===== src/rtl/sramwo_wbm.sv =====
// ============================================================================
// Module   : sramwo_wbm
// Purpose  : Write-only SRAM port to Wishbone B4 pipelined initiator bridge.
// Revision : 1.0  initial release
// ============================================================================
`default_nettype none

module sramwo_wbm #(
    parameter int AW    = 6,
    parameter int DEPTH = 4
) (
    input  logic          clk_i,
    input  logic          rst_n_i,
    input  logic [AW-1:0] sram_addr_i,
    input  logic [31:0]   sram_data_i,
    input  logic          sram_wr_i,
    output logic          sram_full_o,
    output logic          ovf_o,
    output logic          err_o,
    input  logic          clr_i,
    output logic          busy_o,
    output logic          wb_cyc_o,
    output logic          wb_stb_o,
    output logic          wb_we_o,
    output logic [31:0]   wb_adr_o,
    output logic [31:0]   wb_dat_o,
    output logic [3:0]    wb_sel_o,
    input  logic          wb_ack_i,
    input  logic          wb_err_i,
    input  logic          wb_stall_i
);

    localparam int PW = $clog2(DEPTH);
    localparam int CW = $clog2(DEPTH + 1);
    localparam int EW = AW + 32;
    localparam logic [CW-1:0] C_DEPTH = CW'(DEPTH);

    typedef enum logic [1:0] {
        ST_IDLE   = 2'd0,
        ST_ACTIVE = 2'd1,
        ST_DRAIN  = 2'd2
    } state_t;

    logic [EW-1:0] mem_q [DEPTH];
    logic [EW-1:0] mem_d [DEPTH];
    logic [PW-1:0] wr_ptr_q, wr_ptr_d;
    logic [PW-1:0] rd_ptr_q, rd_ptr_d;
    logic [CW-1:0] count_q, count_d;
    logic [CW-1:0] outst_q, outst_d;
    state_t        state_q, state_d;
    logic          ovf_q, ovf_d;
    logic          err_q, err_d;

    logic          fifo_ne;
    logic          full;
    logic          stb;
    logic          push;
    logic          pop;
    logic          resp;
    logic          wr_drop;
    logic [EW-1:0] head;

    // Strobe depends only on registered state so it can never glitch off an input.
    always_comb begin
        fifo_ne = (count_q != '0);
        full    = (count_q == C_DEPTH);
        stb     = (state_q == ST_ACTIVE) && fifo_ne && (outst_q < C_DEPTH);
        push    = sram_wr_i && !full;
        wr_drop = sram_wr_i && full;
        pop     = stb && !wb_stall_i;
        resp    = (wb_ack_i || wb_err_i) && (outst_q != '0);
    end

    always_comb begin
        mem_d    = mem_q;
        wr_ptr_d = wr_ptr_q;
        rd_ptr_d = rd_ptr_q;
        count_d  = count_q;
        if (push) begin
            mem_d[wr_ptr_q] = {sram_addr_i, sram_data_i};
            wr_ptr_d        = wr_ptr_q + PW'(1);
        end
        if (pop) begin
            rd_ptr_d = rd_ptr_q + PW'(1);
        end
        case ({push, pop})
            2'b10:   count_d = count_q + CW'(1);
            2'b01:   count_d = count_q - CW'(1);
            default: count_d = count_q;
        endcase
    end

    always_comb begin
        outst_d = outst_q;
        case ({pop, resp})
            2'b10:   outst_d = outst_q + CW'(1);
            2'b01:   outst_d = outst_q - CW'(1);
            default: outst_d = outst_q;
        endcase
    end

    // A set in the same cycle as a clear wins.
    always_comb begin
        ovf_d = clr_i ? 1'b0 : ovf_q;
        err_d = clr_i ? 1'b0 : err_q;
        if (wr_drop) begin
            ovf_d = 1'b1;
        end
        if (wb_err_i && (outst_q != '0)) begin
            err_d = 1'b1;
        end
    end

    always_comb begin
        state_d = state_q;
        case (state_q)
            ST_IDLE: begin
                if (fifo_ne || push) begin
                    state_d = ST_ACTIVE;
                end
            end
            ST_ACTIVE: begin
                if (count_d == '0) begin
                    state_d = (outst_d != '0) ? ST_DRAIN : ST_IDLE;
                end
            end
            ST_DRAIN: begin
                if (count_d != '0) begin
                    state_d = ST_ACTIVE;
                end else if (outst_d == '0) begin
                    state_d = ST_IDLE;
                end
            end
            default: state_d = ST_IDLE;
        endcase
    end

    always_ff @(posedge clk_i or negedge rst_n_i) begin
        if (!rst_n_i) begin
            for (int i = 0; i < DEPTH; i++) begin
                mem_q[i] <= '0;
            end
            wr_ptr_q <= '0;
            rd_ptr_q <= '0;
            count_q  <= '0;
            outst_q  <= '0;
            state_q  <= ST_IDLE;
            ovf_q    <= 1'b0;
            err_q    <= 1'b0;
        end else begin
            mem_q    <= mem_d;
            wr_ptr_q <= wr_ptr_d;
            rd_ptr_q <= rd_ptr_d;
            count_q  <= count_d;
            outst_q  <= outst_d;
            state_q  <= state_d;
            ovf_q    <= ovf_d;
            err_q    <= err_d;
        end
    end

    assign head        = mem_q[rd_ptr_q];
    assign wb_cyc_o    = (state_q != ST_IDLE);
    assign wb_we_o     = wb_cyc_o;
    assign wb_stb_o    = stb;
    assign wb_adr_o    = 32'({head[EW-1:32], 2'b00});
    assign wb_dat_o    = head[31:0];
    assign wb_sel_o    = 4'hF;
    assign sram_full_o = full;
    assign ovf_o       = ovf_q;
    assign err_o       = err_q;
    assign busy_o      = fifo_ne || (outst_q != '0);

endmodule

`default_nettype wire


===== config.mk =====
export PLATFORM = asap7
export DESIGN_NAME = sramwo_wbm
export DESIGN_NICKNAME = d
export VERILOG_FILES = /design/src/rtl/sramwo_wbm.sv
export SDC_FILE = /design/constraint.sdc
export NUM_CORES = 1
export LEC_CHECK = 0
export BUFFER_PORTS_ARGS = -buffer_cell BUFx2_ASAP7_75t_R
export CAP_MARGIN = 20
export CORE_MARGIN = 1
export CORE_UTILIZATION = 26
export CORNER = WC
export CTS_CLUSTER_DIAMETER = 25
export DETAILED_ROUTE_END_ITERATION = 7
export HOLD_SLACK_MARGIN = 3.0
export PLACE_DENSITY = 0.51
export SKIP_CTS_REPAIR_TIMING = 1
export SLEW_MARGIN = 40
export SYNTH_ARGS = -nofsm -noshare
export SYNTH_HDL_FRONTEND = slang
export SYNTH_SLANG_ARGS = --single-unit
export TNS_END_PERCENT = 50

===== constraint.sdc =====
# times in ps, capacitances in fF
create_clock -name clk_i -period 503 [get_ports clk_i]
set_input_delay 50.3 -clock clk_i [delete_from_list [all_inputs] [get_ports clk_i]]
set_output_delay 50.3 -clock clk_i [all_outputs]
set_load 0.5 [all_outputs]

===== asap7_excerpts/config.mk =====
# Excerpt of asap7/config.mk
# The design's config.mk overrides what is set with ?=.
export DONT_USE_CELLS          = *x1p*_ASAP7* *xp*_ASAP7*
export DONT_USE_CELLS          += SDF* ICG*
export MIN_ROUTING_LAYER       ?= M2
export MIN_CLK_ROUTING_LAYER   ?= M4
export MAX_ROUTING_LAYER       ?= M7

===== asap7_excerpts/tech.lef =====
# Excerpt of asap7/lef/asap7_tech_1x_201209.lef
LAYER M1
  TYPE ROUTING ;
  DIRECTION VERTICAL ;
  PITCH 0.036 ;
  WIDTH 0.018 ;
END M1
LAYER M2
  TYPE ROUTING ;
  DIRECTION HORIZONTAL ;
  WIDTH 0.018 ;
  PITCH 0.045 0.036 ;
END M2
LAYER M3
  TYPE ROUTING ;
  DIRECTION VERTICAL ;
  PITCH 0.036 ;
  WIDTH 0.018 ;
END M3
LAYER M4
  TYPE ROUTING ;
  DIRECTION HORIZONTAL ;
  PITCH 0.048 ;
  WIDTH 0.024 ;
END M4
LAYER M5
  TYPE ROUTING ;
  DIRECTION VERTICAL ;
  PITCH 0.048 ;
  WIDTH 0.024 ;
END M5
LAYER M6
  TYPE ROUTING ;
  DIRECTION HORIZONTAL ;
  PITCH 0.064 ;
  WIDTH 0.032 ;
END M6
LAYER M7
  TYPE ROUTING ;
  DIRECTION VERTICAL ;
  PITCH 0.064 ;
  WIDTH 0.032 ;
  TYPE ROUTING ;
  DIRECTION VERTICAL ;
END M7
# Excerpt of asap7/lef/asap7sc7p5t_28_R_1x_220121a.lef
SITE asap7sc7p5t
  CLASS CORE ;
  SIZE 0.054 BY 0.270 ;
END asap7sc7p5t

===== asap7_excerpts/setRC.tcl =====
# Excerpt of asap7/setRC.tcl
# Resistance in kohm and capacitance in fF, per um of wire. Final timing uses extracted values instead.
set_layer_rc -layer M2 -resistance 4.62311E-02 -capacitance 1.84542E-01
set_layer_rc -layer M3 -resistance 3.63251E-02 -capacitance 1.53955E-01
set_layer_rc -layer M4 -resistance 2.03083E-02 -capacitance 1.89434E-01
set_layer_rc -layer M5 -resistance 1.93005E-02 -capacitance 1.71593E-01
set_layer_rc -layer M6 -resistance 1.18619E-02 -capacitance 1.76146E-01
set_layer_rc -layer M7 -resistance 1.25311E-02 -capacitance 1.47030E-01
set_wire_rc -signal -resistance 3.23151E-02 -capacitance 1.73323E-01
set_wire_rc -clock -resistance 5.13971E-02 -capacitance 1.44549E-01

===== asap7_excerpts/cells.lib =====
/* An excerpt, not the whole library; the values are those that the flow read. It holds, for a
   selection of cell families, the type with the most total area after synthesis of the first run.
   Some cells of the worst setup path after synthesis of the first run are included. Some of that
   path's arcs have their delay table, with only the index points near the path's slews and loads.
   All files have the units and conditions of the first. Other cells, attributes and tables are
   omitted. */
/* asap7/lib/NLDM/asap7sc7p5t_AO_RVT_SS_nldm_211120.lib.gz */
library (asap7sc7p5t_AO_RVT_SS_nldm_211120) {
  delay_model : table_lookup;
  capacitive_load_unit (1,ff);
  leakage_power_unit : "1pW";
  time_unit : "1ps";
  voltage_unit : "1V";
  nom_temperature : 100;
  nom_voltage : 0.63;
  operating_conditions (PVT_0P63V_100C) {
    process : 1;
    temperature : 100;
    voltage : 0.63;
  }
  lu_table_template (delay_template_7x7_x1) {
    variable_1 : input_net_transition;
    variable_2 : total_output_net_capacitance;
  }
  cell (AO21x1_ASAP7_75t_R) {
    area : 0.08748;
    leakage_power () {
      value : 1595.57;
    }
    pin (Y) {
      direction : output;
      function : "(A1 * A2) + (B)";
    }
    pin (A1) {
      direction : input;
      capacitance : 0.514506;
    }
    pin (A2) {
      direction : input;
      capacitance : 0.528252;
    }
    pin (B) {
      direction : input;
      capacitance : 0.529141;
    }
  }
  cell (AO21x2_ASAP7_75t_R) {
    area : 0.10206;
    pin (Y) {
      direction : output;
      function : "(A1 * A2) + (B)";
      timing () {
        related_pin : "A2";
        timing_sense : positive_unate;
        timing_type : combinational;
        cell_rise (delay_template_7x7_x1) {
          index_1 ("10, 20");
          index_2 ("1.44, 2.88");
          values ( \
            "30.8623, 36.6639", \
            "34.1196, 39.844" \
          );
        }
      }
    }
    pin (A1) {
      direction : input;
      capacitance : 0.514953;
    }
    pin (A2) {
      direction : input;
      capacitance : 0.529686;
    }
    pin (B) {
      direction : input;
      capacitance : 0.530288;
    }
  }
}
/* asap7/lib/NLDM/asap7sc7p5t_INVBUF_RVT_SS_nldm_220122.lib.gz */
library (asap7sc7p5t_INVBUF_RVT_SS_nldm_211120) {
  lu_table_template (delay_template_7x7_x1) {
    variable_1 : input_net_transition;
    variable_2 : total_output_net_capacitance;
  }
  cell (BUFx12f_ASAP7_75t_R) {
    area : 0.26244;
    pin (Y) {
      direction : output;
      function : "A";
      timing () {
        related_pin : "A";
        timing_sense : positive_unate;
        timing_type : combinational;
        cell_rise (delay_template_7x7_x1) {
          index_1 ("20, 40, 80");
          index_2 ("5.76, 11.52, 23.04");
          values ( \
            "26.4584, 30.3715, 37.3318", \
            "32.95, 36.8993, 43.8158", \
            "42.113, 46.1799, 53.2984" \
          );
        }
      }
    }
    pin (A) {
      direction : input;
      capacitance : 2.17579;
    }
  }
  cell (BUFx2_ASAP7_75t_R) {
    area : 0.0729;
    leakage_power () {
      value : 1885.9;
    }
    pin (Y) {
      direction : output;
      function : "A";
    }
    pin (A) {
      direction : input;
      capacitance : 0.5065;
    }
  }
  cell (BUFx6f_ASAP7_75t_R) {
    area : 0.1458;
    pin (Y) {
      direction : output;
      function : "A";
      timing () {
        related_pin : "A";
        timing_sense : positive_unate;
        timing_type : combinational;
        cell_rise (delay_template_7x7_x1) {
          index_1 ("20, 40");
          index_2 ("5.76, 11.52, 23.04");
          values ( \
            "29.8465, 36.5101, 49.2132", \
            "36.4116, 43.1712, 55.8653" \
          );
        }
      }
    }
    pin (A) {
      direction : input;
      capacitance : 1.11924;
    }
  }
}
/* asap7/lib/NLDM/asap7sc7p5t_OA_RVT_SS_nldm_211120.lib.gz */
library (asap7sc7p5t_OA_RVT_SS_nldm_211120) {
  lu_table_template (delay_template_7x7_x1) {
    variable_1 : input_net_transition;
    variable_2 : total_output_net_capacitance;
  }
  cell (OA211x2_ASAP7_75t_R) {
    area : 0.11664;
    leakage_power () {
      value : 2244.72;
    }
    pin (Y) {
      direction : output;
      function : "(A1 * B * C) + (A2 * B * C)";
    }
    pin (A1) {
      direction : input;
      capacitance : 0.452518;
    }
    pin (A2) {
      direction : input;
      capacitance : 0.481403;
    }
    pin (B) {
      direction : input;
      capacitance : 0.364942;
    }
    pin (C) {
      direction : input;
      capacitance : 0.375156;
    }
  }
  cell (OA21x2_ASAP7_75t_R) {
    area : 0.10206;
    pin (Y) {
      direction : output;
      function : "(A1 * B) + (A2 * B)";
      timing () {
        related_pin : "A2";
        timing_sense : positive_unate;
        timing_type : combinational;
        cell_rise (delay_template_7x7_x1) {
          index_1 ("20, 40, 80");
          index_2 ("2.88, 5.76");
          values ( \
            "40.1702, 50.2731", \
            "46.4653, 56.5357", \
            "56.3339, 66.6191" \
          );
        }
      }
    }
    pin (A1) {
      direction : input;
      capacitance : 0.513005;
    }
    pin (A2) {
      direction : input;
      capacitance : 0.542924;
    }
    pin (B) {
      direction : input;
      capacitance : 0.531608;
    }
  }
}
/* asap7/lib/NLDM/asap7sc7p5t_SEQ_RVT_SS_nldm_220123.lib */
library (asap7sc7p5t_SEQ_RVT_SS_nldm_220123) {
  lu_table_template (delay_template_7x7) {
    variable_1 : input_net_transition;
    variable_2 : total_output_net_capacitance;
  }
  cell (DFFASRHQNx1_ASAP7_75t_R) {
    area : 0.37908;
    leakage_power () {
      value : 4004.39;
    }
    pin (QN) {
      direction : output;
      function : "IQN";
      timing () {
        related_pin : "CLK";
        timing_sense : non_unate;
        timing_type : rising_edge;
        cell_fall (delay_template_7x7) {
          index_1 ("5, 10, 20");
          index_2 ("2.88, 5.76");
          values ( \
            "103.894, 124.444", \
            "105.75, 126.286", \
            "109.433, 129.978" \
          );
        }
      }
    }
    pin (CLK) {
      direction : input;
      capacitance : 0.433982;
    }
    pin (D) {
      direction : input;
      capacitance : 0.527811;
    }
    pin (RESETN) {
      direction : input;
      capacitance : 0.704025;
    }
    pin (SETN) {
      direction : input;
      capacitance : 1.02641;
    }
    ff (IQN,IQNN) {
      clear : "!SETN";
      clocked_on : "CLK";
      next_state : "!D";
      preset : "!RESETN";
    }
  }
}
/* asap7/lib/NLDM/asap7sc7p5t_SIMPLE_RVT_SS_nldm_211120.lib.gz */
library (asap7sc7p5t_SIMPLE_RVT_SS_nldm_211120) {
  lu_table_template (delay_template_7x7_x1) {
    variable_1 : input_net_transition;
    variable_2 : total_output_net_capacitance;
  }
  cell (AND3x1_ASAP7_75t_R) {
    area : 0.08748;
    pin (Y) {
      direction : output;
      function : "(A * B * C)";
      timing () {
        related_pin : "C";
        timing_sense : positive_unate;
        timing_type : combinational;
        cell_rise (delay_template_7x7_x1) {
          index_1 ("20, 40, 80");
          index_2 ("0.72, 1.44");
          values ( \
            "37.4584, 43.3285", \
            "41.2338, 47.1267", \
            "47.3412, 53.3992" \
          );
        }
      }
    }
    pin (A) {
      direction : input;
      capacitance : 0.548668;
    }
    pin (B) {
      direction : input;
      capacitance : 0.511133;
    }
    pin (C) {
      direction : input;
      capacitance : 0.510343;
    }
  }
  cell (NAND2x2_ASAP7_75t_R) {
    area : 0.1458;
    pin (Y) {
      direction : output;
      function : "(!A) + (!B)";
      timing () {
        related_pin : "B";
        timing_sense : negative_unate;
        timing_type : combinational;
        cell_rise (delay_template_7x7_x1) {
          index_1 ("40, 80, 160");
          index_2 ("2.88, 5.76");
          values ( \
            "29.5775, 39.4848", \
            "39.5017, 52.8463", \
            "53.3511, 71.7059" \
          );
        }
      }
    }
    pin (A) {
      direction : input;
      capacitance : 1.79122;
    }
    pin (B) {
      direction : input;
      capacitance : 1.91095;
    }
  }
  cell (NOR2x1_ASAP7_75t_R) {
    area : 0.08748;
    leakage_power () {
      value : 1352.53;
    }
    pin (Y) {
      direction : output;
      function : "(!A * !B)";
    }
    pin (A) {
      direction : input;
      capacitance : 0.940205;
    }
    pin (B) {
      direction : input;
      capacitance : 0.955654;
    }
  }
}

# Word level (Yosys, flattened, before mapping)

Index checks and enable logic that the tools add are counted.

Register bits: 166

Equal/unequal tests: 10
Order comparisons: 4
Multiplexer cells: 17
Bitwise operators: 2
Reductions and logical operators: 24
$add $sub $neg: 6

Operators by type and width:

| kind                | number |
|---|---|
| $bwmux 152          | 1 |
| $mux 38             | 3 |
| $bmux 38 s2         | 1 |
| $demux 38 s2        | 1 |
| $pmux 3 s2          | 2 |
| $reduce_bool 3->1   | 4 |
| $mux 2              | 5 |
| $logic_and 1x1->1   | 8 |
| $add 3x1->3 const B | 2 |
| $eq 2x1->1 const B  | 3 |
| $eq 2x2->1 const B  | 3 |
| $ge 3x3->1 const B  | 2 |
| $logic_not 3->1     | 2 |
| $not 2->3           | 2 |
| $pmux 2 s3          | 1 |
| $reduce_bool 2->1   | 3 |
| $sub 3x1->3 const B | 2 |
| $add 2x1->2 const B | 2 |
| $eq 3x3->1 const B  | 1 |
| $logic_or 1x1->1    | 3 |
| $lt 3x1->1 const B  | 1 |
| $lt 3x3->1 const B  | 1 |
| $mux 1              | 3 |
| $ne 3x3->1 const B  | 1 |
| 5 further kinds     | 6 |

# Depth between registers and ports, before layout

Gate-level depths: netlist of the first run.

Word-level depth: 10
Gate-level depth with buffers: 7
Mapped depth without buffers: 5

# Worst setup path before layout of the first run

No wires, ideal clock.

Path kind: register to register
Start: register count_q[1]
End: register mem_q[28] (netlist name)
Slack: 93.9 ps
Arrival: 375.2 ps
Stages on the path, launching flop included: 8
Setup time: 33.8 ps
Buffers on the path: 3
Path through: DFFASRHQNx1 > NAND2x2 > OA21x2 > AND3x1 > BUFx6f > BUFx12f > BUFx12f > AO21x2

Cells in the longest elaborated chain, start to end: 3

Ends and longest elaborated chain:

| what                   | RTL line | text |
|---|---|---|
| from (decl)            | 48       | `logic [CW-1:0] count_q, count_d;` |
| from (signal assigned) | 154      | `count_q <= count_d;` |
| $eq 3x3->1             | 66       | `full = (count_q == C_DEPTH);` |
| $logic_not 1->1        | 68       | `push = sram_wr_i && !full;` |
| $logic_and 1x1->1      | 68       |  |
| to (signal assigned)   | 151      | `mem_q <= mem_d;` |
| to (decl)              | 44       | `logic [EW-1:0] mem_q [DEPTH];` |

No other way between the ends.
A chain may end at the register's enable or synchronous reset.

# Worst setup path after layout of the first run

Start: register rd_ptr_q[0]
End: output wb_dat_o[19]

Cells in the longest elaborated chain, start to end: 4

Ends and longest elaborated chain:

| what                                        | RTL line | text |
|---|---|---|
| from (decl)                                 | 47       | `logic [PW-1:0] rd_ptr_q, rd_ptr_d;` |
| from (signal assigned)                      | 153      | `rd_ptr_q <= rd_ptr_d;` |
| $not 2->3 (implied by the code)             | 162      | `assign head = mem_q[rd_ptr_q];` |
| $bmux 38 s2                                 | 162      |  |
| $mux 38 (implied by the code) (2 in series) | 162      |  |
| to (decl)                                   | 26       | `output logic [31:0] wb_dat_o,` |

No other way between the ends. The select of a mux whose other input is x is not followed.

# Use of the excerpt's cells after synthesis of the first run

Instances and area:

| library cell     | number | total area (um2) |
|---|---|---|
| DFFASRHQNx1      | 166    | 62.927 |
| AO21x1           | 200    | 17.496 |
| NOR2x1           | 193    | 16.884 |
| OA211x2          | 40     | 4.666 |
| BUFx2            | 60     | 4.374 |
| BUFx12f          | 12     | 3.149 |
| AO21x2           | 29     | 2.960 |
| OA21x2           | 6      | 0.612 |
| BUFx6f           | 4      | 0.583 |
| AND3x1           | 5      | 0.437 |
| NAND2x2          | 1      | 0.146 |
| other types (19) | 185    | 13.661 |
| total            | 901    | 127.896 |

# Worst setup path after synthesis of the first run, arc by arc

No wires, ideal clock.

Path kind: register to register
Launch clock arrival: 0.0 ps

Arcs:

| library cell | timing arc | transitions | slew at the input (ps) | output load (fF) | cell delay (ps) | arrival at the output (ps) |
|---|---|---|---|---|---|---|
| DFFASRHQNx1  | CLK->QN    | rise->fall  | 0.0                    | 4.38             | 112.7           | 112.7 |
| NAND2x2      | B->Y       | fall->rise  | 74.1                   | 3.44             | 40.5            | 153.3 |
| OA21x2       | A2->Y      | rise->rise  | 47.1                   | 5.08             | 55.9            | 209.2 |
| AND3x1       | C->Y       | rise->rise  | 45.2                   | 1.12             | 45.3            | 254.5 |
| BUFx6f       | A->Y       | rise->rise  | 26.2                   | 6.48             | 32.7            | 287.2 |
| BUFx12f      | A->Y       | rise->rise  | 21.8                   | 13.22            | 32.0            | 319.2 |
| BUFx12f      | A->Y       | rise->rise  | 23.2                   | 5.68             | 27.5            | 346.7 |
| AO21x2       | A2->Y      | rise->rise  | 14.1                   | 0.53             | 28.5            | 375.2 |

Arrival: 375.2 ps
Data required time: 469.2 ps
Slack: 93.9 ps

==> metrics.yaml, run 1 <==
status:
  status: "finished, violations left"
  violations: "negative setup slack"
yosys:
  yosys_warnings: 1
  async_flop_share: 1.00
  synth_seq_cells: 166
  syn-cell-area_um2: 128
  netlist.area_leader.share: 0.492
  synth_top_area_cell: "DFFASRHQNx1"
  synth-main-ff-cell: "DFFASRHQNx1"
  syn_area_per_cell_um2: 0.142
  syn-instance-count: 901
  yosysUniqueCellTypes: 30
  ys_top_cells_by_count: "200 x AO21x1, 193 x NOR2x1, 166 x DFFASRHQNx1, 91 x INVx1, 60 x BUFx2"
  yosysMostFrequentCell: "AO21x1"
  ys_seq_area_frac: 0.492
  synth_area_leaders: "DFFASRHQNx1 49%, AO21x1 14%, NOR2x1 13%"
layout:
  n_antenna_cell: 0
  area.growth.synth_to_final_pct: 23.1
  final_nets: 1287
  drive_gt1_frac: 0.275
  final_area_um2: 157
drt:
  drt-total-wl_um: 2760
  via_per_inst: 6.16
  wl_m4_um: 201
  via_count: 8715
  wl_per_cell_um: 1.95
  top_layer: "M5"
  firstDrtPassIters: 4
  wirelength_m2_um: 1230
  drc: 0
  postRouteAntennaNets: 0
  drt_iter0_drc: 188
  m3WireLength_um: 1240
floorplan:
  core_area_um2: 484
  die_x_um: 24.2
  rows: 81
  die_area_um2: 585
  start_util: 0.264
  boundaryPins: 120
  die_h_um: 24.2
worst_setup_path:
  r2r_cells: 5
  critPathCaptureType: "primary output"
  startpoint: "rd_ptr_q[0]"
  startpoint_type: "flop"
  required_ps: 453
  path_max_fanout: 26
  crit_type: "flop to primary output"
  arrival_ps: 461
  worst_r2r_startpoint: "count_q[1]"
sta:
  setup_viol: 18
  period_needed_ps: 511
  tightest_slew_ps: 151
  timing.final.ws_setup_ps: -8.29
  fmax_ghz: 1.96
  relSlewSlack: 0.528
  hold_viol_final: 0
  rsz0062_at_grt: "true"
  clock_skew_ps: 9.60
  post-route-period-util: 1.02
  slew_viol_final: 0
global_routing:
  grt_max_degree: 75
  grt_pass1_vias: 7585
  grt_usage: 0.0569
  overflow: 0
  grt_pass1_wl_um: 4110
pwr:
  leakage_nw: 1440
  p_total_mw: 1.91
  powerDensity_nw_per_um2: 12100
  vdd_drop_max_mv: 2.82
hold_path:
  holdPathStages: 3
  hold_path_startpoint: "sram_wr_i"
  hold_path.class: "primary input to flop"
placement:
  gp_congestion: 0.516
  dpl_cell_area_um2: 142
  numPortBuffers: 89
  dp_hpwl_um: 1730
clock_network:
  htree_levels: 4
  clockBufferDepth: 2
  cts_inserted_buffers: 17
  clkSinkCount: 166
  cts.clk_slew.worst_paths_ps: 20
  clk_latency_ps: 117
  cts_tree: "done"
  cts_root_buffer: "BUFx8"
run:
  cap_viol_max_count: 0
==> cell usage in the layout, fill, tap and decap left out, drive strengths merged <==
| master | count |
|---|---|
| AOI22 | 1 |
| OR3 | 3 |
| TIEHI | 170 |
| AO21 | 229 |
| AO221 | 1 |
| BUF | 245 |
| AO32 | 2 |
| AND3 | 8 |
| XNOR2 | 10 |
| OA21 | 6 |
| NOR2 | 193 |
| OA211 | 40 |
| OR4 | 3 |
| OR2 | 4 |
| INV | 96 |
| OAI21 | 1 |
| AND4 | 3 |
| DFFASRHQN | 166 |
| TIELO | 26 |
| NAND2 | 44 |
| OAI22 | 1 |
| XOR2 | 1 |
==> routing by layer <==
metal | global-route usage | vias to the layer above
M7 | 0 | -
M2 | 0.135 | 4927
M1 | - | 3363
M6 | 0 | 0
M4 | 0.0259 | 81
M3 | 0.103 | 344
M5 | 0.0180 | 0
==> path summary, 6_finish.rpt <==
path                            slack (ps)      endpoint
worst max-delay path                    -8  wb_dat_o[19]
max in group asynchronous              292     mem_q[65]
min in group asynchronous               15    mem_q[138]
worst min-delay path                    12         ovf_o
worst min register to register         100         ovf_o
worst max register to register          38     mem_q[19]
==> state kept, by name, indices dropped and copies added, names as in the netlist <==
name and count:
ovf_o 1, count_q 3, state_q 2, wr_ptr_q 2
err_o 1, outst_q 3, rd_ptr_q 2, mem_q 152
==> power by group <==
| group | switching (mW) | internal (mW) | total [mW] |
|---|---|---|---|
| registers | 0.123 | 0.531 | 0.655 |
| logic | 0.393 | 0.508 | 0.902 |
| clock network | 0.128 | 0.224 | 0.353 |
==> metrics by stage <==
| stage | util | setup TNS [ps] | std cells | worst slack, ps | hold slack [ps] |
|---|---|---|---|---|---|
| global route | 0.325 | -678 | 1415 | -28.2 | 4.61 |
| floorplan | - | 0 | 1095 | 93.9 | 22.1 |
| finish | 0.325 | -65.1 | 1415 | -8.29 | 11.7 |
| detailed placement | 0.292 | 0 | 1282 | 50.5 | 68.6 |
| CTS | 0.307 | -1010 | 1312 | -41.1 | -62.1 |
| global placement | 0.292 | 0 | 1282 | 47.8 | 68.7 |
==> critical path: stages, from the launching register on <==
cell and delay, ps:
DFFASRHQNx1 99, BUFx10 52, BUFx12f 43, NAND2x1 17, OA211x2 55, AO21x1 35
BUFx2 29
==> kinds of logic (layout without fill, tap and decap cells) <==
logic type             count (synthesis)  after routing  synth area share
other                                  2            196          0.000684
AND/OR/NAND/NOR                      258            258             0.180
AO/OA/AOI/OAI                        281            281             0.207
buffers and inverters                183            341             0.106
flip-flops                           166            166             0.492
XOR/XNOR                              11             11            0.0139
==> area by class of cell <==
class	count	area [µm²]
fill	2361	327
sequential	166	62.9
multi-input combinational	550	51.4
timing repair buffer	220	18.7
tie	196	8.57
clock buffer	25	6.72
tap	162	4.72
inverter	91	3.99
clock inverter	5	0.408
No activity file was read; power rests on OpenSTA's default activity.
==> run 2, diff against run 1 <==
- PLACE_DENSITY: 0.51 -> default
- PLACE_DENSITY_LB_ADDON: default -> 0.2
==> run 2 against run 1 <==
Net effect: the flow now finishes without violations; hold slack improved by 0.95 ps; cell area is essentially flat; cell count is 0.14% lower; first-iteration DRC count increased by 5.3%; combinational power increased by 1%; clock-buffer cell count increased by 2; fmax rose by 1.8%; sequential share of layout area is essentially flat; clock power is 2% higher; global-route usage about the same; critical path type unchanged; largest power group unchanged.
==> metrics.yaml, run 2 (synthesis results as in run 1) <==
status:
  status: "finished clean"
worst_setup_path:
  arrival_ps: 452  # -9 ps
  path_max_fanout: 17  # -35%
  crit_type: "flop to primary output"
  path_cells: "BUFx10, BUFx6f, NAND2x1, OA211x2, AO21x1, BUFx2"
  critPathCaptureType: "primary output"
  cpPeakStageDelay_ps: 91  # -8 ps
  required_ps: 453  # about the same
  path_buf_inv: 3  # unchanged
  critPathTopFamily: "buffers and inverters"
  cpMaxStageDelayCell: "DFFASRHQNx1"
  startpoint_type: "flop"
global_routing:
  overflow: 0  # unchanged
  grt_pass1_vias: 7788  # +2.7%
  grt_max_degree: 62  # -17%
  grt_usage: 0.0574  # +0.000424
  grt_pass1_wl_um: 4180  # +1.6%
layout:
  seqCellArea_um2: 62.9  # unchanged
  final_cell_mix: "200 x AO21x1, 193 x NOR2x1, 180 x BUFx2"
  drive_gt1_frac: 0.273  # -0.00116
  final_common_cell: "AO21x1"
  multi_input_area_um2: 51.4  # unchanged
  regMostFlops: "mem_q"
  reg_top3: "mem_q (152), count_q (3), outst_q (3)"
  largest_reg_flops: 152  # unchanged
  final_area_um2: 158  # about the same
  n_antenna_cell: 0  # unchanged
  area.growth.synth_to_final_pct: 23.2  # about the same
  fillers: 2354  # -0.30%
  final_nets: 1284  # -0.23%
floorplan:
  core_area_um2: 484  # unchanged
  rows: 81  # unchanged
  boundaryPins: 120  # unchanged
  die_h_um: 24.2  # unchanged
  start_util: 0.264  # unchanged
  die_x_um: 24.2  # unchanged
  die_area_um2: 585  # unchanged
drt:
  via_count: 8596  # -1.4%
  wirelength_m2_um: 1210  # -1.2%
  m3WireLength_um: 1230  # -0.72%
  via_per_inst: 6.08  # -1.2%
  wl_m4_um: 169  # -16%
  drc: 0  # unchanged
  postRouteAntennaNets: 0  # unchanged
  drt_iter0_drc: 198  # +5.3%
  wl_per_cell_um: 1.92  # -1.7%
  firstDrtPassIters: 3  # -1
  drt-total-wl_um: 2710  # -1.9%
pwr:
  p_comb_frac: 0.473  # about the same
  vdd_drop_max_mv: 3.06  # +8.5%
  netSwitchingPower_uw: 643  # -0.31%
  p_sw_frac: 0.333  # -0.00434
  powerDensity_nw_per_um2: 12200  # +0.90%
  seqPwrFrac: 0.340  # -0.003
  leakage_nw: 1440  # about the same
  clkPwrFrac: 0.187  # +0.002
  intPower_mw: 1.28  # +1.7%
clock_network:
  cts.clk_slew.worst_paths_ps: 19  # about the same
  cts_tree: "done"
  clkSinkCount: 166  # unchanged
  cts_inserted_buffers: 17  # unchanged
  htree_levels: 4  # unchanged
  cts_root_buffer: "BUFx8"
  clockBufferDepth: 2  # unchanged
  clk_latency_ps: 118  # about the same
sta:
  period_needed_ps: 502  # -8.92 ps
  relSlewSlack: 0.455  # -0.0725
  clock_skew_ps: 10.5  # +0.906 ps
  post-route-period-util: 0.999  # -0.0177
  slew_viol_final: 0  # unchanged
  setup_viol: 0  # -18
  tns_ps: 0  # +65.1 ps
  fmax_ghz: 1.99  # +1.8%
  rsz0062_at_grt: "true"
  hold_viol_final: 0  # unchanged
  tightest_slew_ps: 174  # +23.2 ps
placement:
  dpl_cell_area_um2: 142  # +0.21%
  gp_congestion: 0.510  # -1.1%
  numPortBuffers: 89  # unchanged
  dp_hpwl_um: 1760  # +1.6%
hold_path:
  hold_path.class: "primary input to flop"
run:
  cap_viol_max_count: 0  # unchanged
run 2: layout make-up:
cell class,instances,area share
timing repair buffer,217,0.118
multi-input combinational,550,0.326
tap,162,0.0300
sequential,166,0.399
tie,196,0.0544
inverter,91,0.0253
clock inverter,4,0.00222
clock buffer,27,0.0447
run 2: metal layers:
metal / share of wire / track usage / up-vias
M7: 0 / 0 / -
M6: 0 / 0 / 0
M5: 0.034 / 0.0219 / 0
M4: 0.062 / 0.0232 / 81
M3: 0.46 / 0.105 / 302
M2: 0.45 / 0.133 / 4855
M1: - / - / 3358
run 2: path summary, 6_finish.rpt:
path                                  start           to  slack [ps]  cells past startpoint
worst max-delay path            rd_ptr_q[0]  wb_adr_o[5]         0.6                      6
worst min-delay path              sram_wr_i        ovf_o          13                      3
worst max register to register   count_q[1]    mem_q[14]          40                      5
worst min register to register        ovf_o        ovf_o         102                      2
max in group asynchronous           rst_n_i   mem_q[100]         396                      4
min in group asynchronous           rst_n_i        err_o          18                      4
run 2: tightest hold or removal path, stage by stage:
cell,delay [ps]
BUFx2,23
BUFx2,38
AO32x1,40
run 2: stage by stage:
step           std cells  total power, mW  hold WS (ps)  setup slack (ps)   util
6_report            1413             1.93          12.7             0.626  0.325
2_1_floorplan       1095             1.38          22.1              93.9      -
5_1_grt             1413             2.02          7.11             -19.1  0.325
3_5_place_dp        1286             1.54          68.5              48.3  0.293
3_3_place_gp        1284             1.53          68.1              46.6  0.292
4_1_cts             1317             1.91         -63.8             -61.5  0.308
run 2: power groups by stage:
stage	clock (mW)	combinational, mW	sequential [mW]
floorplan	0	0.734	0.647
global placement	0	0.864	0.661
CTS	0.370	0.880	0.657
finish	0.361	0.912	0.655
global route	0.380	0.974	0.667
detailed placement	0	0.876	0.661
==> run 3, diff against run 2 <==
- BUFFER_PORTS_ARGS: -buffer_cell BUFx2_ASAP7_75t_R -> default
- DONT_BUFFER_PORTS: default -> 1
- clock period: 503 -> 600 ps (I/O delays scaled with it)
==> run 3 against run 2 <==
Net effect: hold slack got worse by 4.7 ps; first-iteration DRC count decreased by 9.1%; cell count decreased by 1.8%; global-route usage about the same; worst setup slack improved by 50 ps; critical path depth unchanged; critical path type unchanged; critical endpoint is now wb_dat_o[16].
==> metrics.yaml, run 3 (synthesis results as in run 1) <==
floorplan:
  die_area_um2: 585  # unchanged
  die_x_um: 24.2  # unchanged
  rows: 81  # unchanged
  boundaryPins: 120  # unchanged
  die_h_um: 24.2  # unchanged
  core_area_um2: 484  # unchanged
  start_util: 0.264  # unchanged
layout:
  regMostFlops: "mem_q"
  fillers: 2314  # -1.7%
  final_cell_mix: "200 x AO21x1, 193 x NOR2x1, 170 x TIEHIx1"
  final_nets: 1258  # -2.0%
  largest_reg_flops: 152  # unchanged
  drive_gt1_frac: 0.259  # -0.0148
  final_cell_count_no_fill: 1388  # -1.8%
  n_antenna_cell: 0  # unchanged
  area.growth.synth_to_final_pct: 21.3
  reg_top3: "mem_q (152), count_q (3), outst_q (3)"
  seqCellArea_um2: 62.9  # unchanged
  final_common_cell: "AO21x1"
  multi_input_area_um2: 51.4  # unchanged
pwr:
  intPower_mw: 1.02  # -21%
  seqPwrFrac: 0.353  # +0.013
  netSwitchingPower_uw: 535  # -17%
  leakage_nw: 1400  # -2.5%
  p_comb_frac: 0.463  # -0.010
  p_sw_frac: 0.344  # +0.0105
  vdd_drop_max_mv: 2.03  # -33%
  powerDensity_nw_per_um2: 10000  # -18%
  clkPwrFrac: 0.185  # -0.002
placement:
  dp_hpwl_um: 1660  # -5.6%
  gp_congestion: 0.510  # about the same
  numPortBuffers: 0  # -100%
  dp_cells: 1185  # -7.9%
worst_setup_path:
  worst_r2r_startpoint: "count_q[1]"
  startpoint: "rd_ptr_q[0]"
  required_ps: 540  # +87 ps
  arrival_ps: 489  # +37 ps
  reg2reg_slack_ps: 105  # +66 ps
  path_max_fanout: 26  # +9
  startpoint_type: "flop"
  rr_endpoint: "mem_q[137]"
  r2r_cells: 6  # +1
  crit_type: "flop to primary output"
  endpoint: "wb_dat_o[16]"
  critPathCaptureType: "primary output"
drt:
  postRouteAntennaNets: 0  # unchanged
  wl_m4_um: 194  # +15%
  via_per_inst: 6.13  # +0.72%
  via_count: 8505  # -1.1%
  firstDrtPassIters: 3  # unchanged
  wl_per_cell_um: 1.99  # +4.2%
  wirelength_m2_um: 1200  # -0.66%
  m3WireLength_um: 1290  # +4.5%
  drt_iter0_drc: 180  # -9.1%
  drc: 0  # unchanged
  drt-total-wl_um: 2770  # +2.3%
clock_network:
  htree_levels: 4  # unchanged
  clkSinkCount: 166  # unchanged
  cts_inserted_buffers: 17  # unchanged
  clockBufferDepth: 2  # unchanged
  cts_root_buffer: "BUFx8"
  cts_tree: "done"
  cts.clk_slew.worst_paths_ps: 20  # about the same
  clk_latency_ps: 119  # about the same
run:
  cap_viol_max_count: 0  # unchanged
sta:
  post-route-period-util: 0.916
  relSlewSlack: 0.437  # -0.0178
  fmax_ghz: 1.82
  period_needed_ps: 549
  hold_viol_final: 0  # unchanged
  rsz0062_at_grt: "false"
  setup_viol: 0  # unchanged
  tns_ps: 0  # unchanged
  tightest_slew_ps: 180  # +5.68 ps
  slew_viol_final: 0  # unchanged
  clock_skew_ps: 9.38  # -1.13 ps
global_routing:
  grt_pass1_vias: 7284  # -6.5%
  grt_usage: 0.0571  # -0.000269
  grt_max_degree: 167  # +170%
  grt_pass1_wl_um: 4070  # -2.5%
  overflow: 0  # unchanged
hold_path:
  hold_path.class: "primary input to flop"
  hold_path_startpoint: "sram_data_i[30]"
status:
  status: "finished clean"
-- run 3: cell count changes in the layout (fill, tap and decap cells not counted), moves of 4 or more --
| cell | delta |
|---|---|
| BUFx8 | -6 |
| BUFx2 | -11 |
| INVx3 | +4 |
| BUFx6f | -5 |
| BUFx12f | -5 |
| BUFx3 | -9 |
-- run 3: layer usage --
metal,global-route usage,part of all wire,up-vias
M7,0,0,-
M6,0,0,0
M5,0.0206,0.030,0
M4,0.0316,0.070,90
M3,0.103,0.47,311
M2,0.128,0.43,4797
M1,-,-,3307
-- run 3: critical path, stage by stage, from the launching register on --
cell	delay, ps
DFFASRHQNx1	95
BUFx5	66
BUFx12f	45
BUFx16f	40
NAND2x1	17
OA211x2	56
AO21x1	36
-- run 3: how the worst min path moves through the flow --
| stage | endpoint | slack, ps | cells past startpoint |
|---|---|---|---|
| floorplan | count_q[0] | 32 | 0 |
| global placement | outst_q[0] | 40 | 0 |
| detailed placement | outst_q[0] | 39 | 0 |
| CTS | outst_q[0] | -92 | 0 |
| global route | mem_q[92] | 3 | 3 |
| finish | mem_q[106] | 8 | 3 |
-- run 3: cell type report --
class | count | area share
tap | 162 | 0.0305
sequential | 166 | 0.406
tie | 196 | 0.0553
inverter | 91 | 0.0259
clock inverter | 10 | 0.00545
multi-input combinational | 550 | 0.331
timing repair buffer | 191 | 0.107
clock buffer | 22 | 0.0389
-- run 3: through the flow --
step / setup slack, ps / hold WS, ps / util / instance area, µm² / total power [mW]
floorplan: 191 / 31.8 / - / 136 / 1.16
detailed placement: 131 / 38.6 / 0.278 / 134 / 1.21
global placement: 135 / 39.6 / 0.275 / 133 / 1.19
global route: 26.3 / 2.58 / 0.320 / 155 / 1.64
finish: 50.6 / 7.95 / 0.320 / 155 / 1.56
CTS: 44.0 / -91.7 / 0.292 / 141 / 1.51
-- run 3: power by group through the flow --
stage	Clock, mW	Combinational [mW]	Sequential (mW)
after global routing	0.304	0.772	0.559
after detailed placement	0	0.659	0.553
after global placement	0	0.641	0.554
after floorplan	0	0.616	0.543
final	0.287	0.720	0.549
after CTS	0.294	0.662	0.550
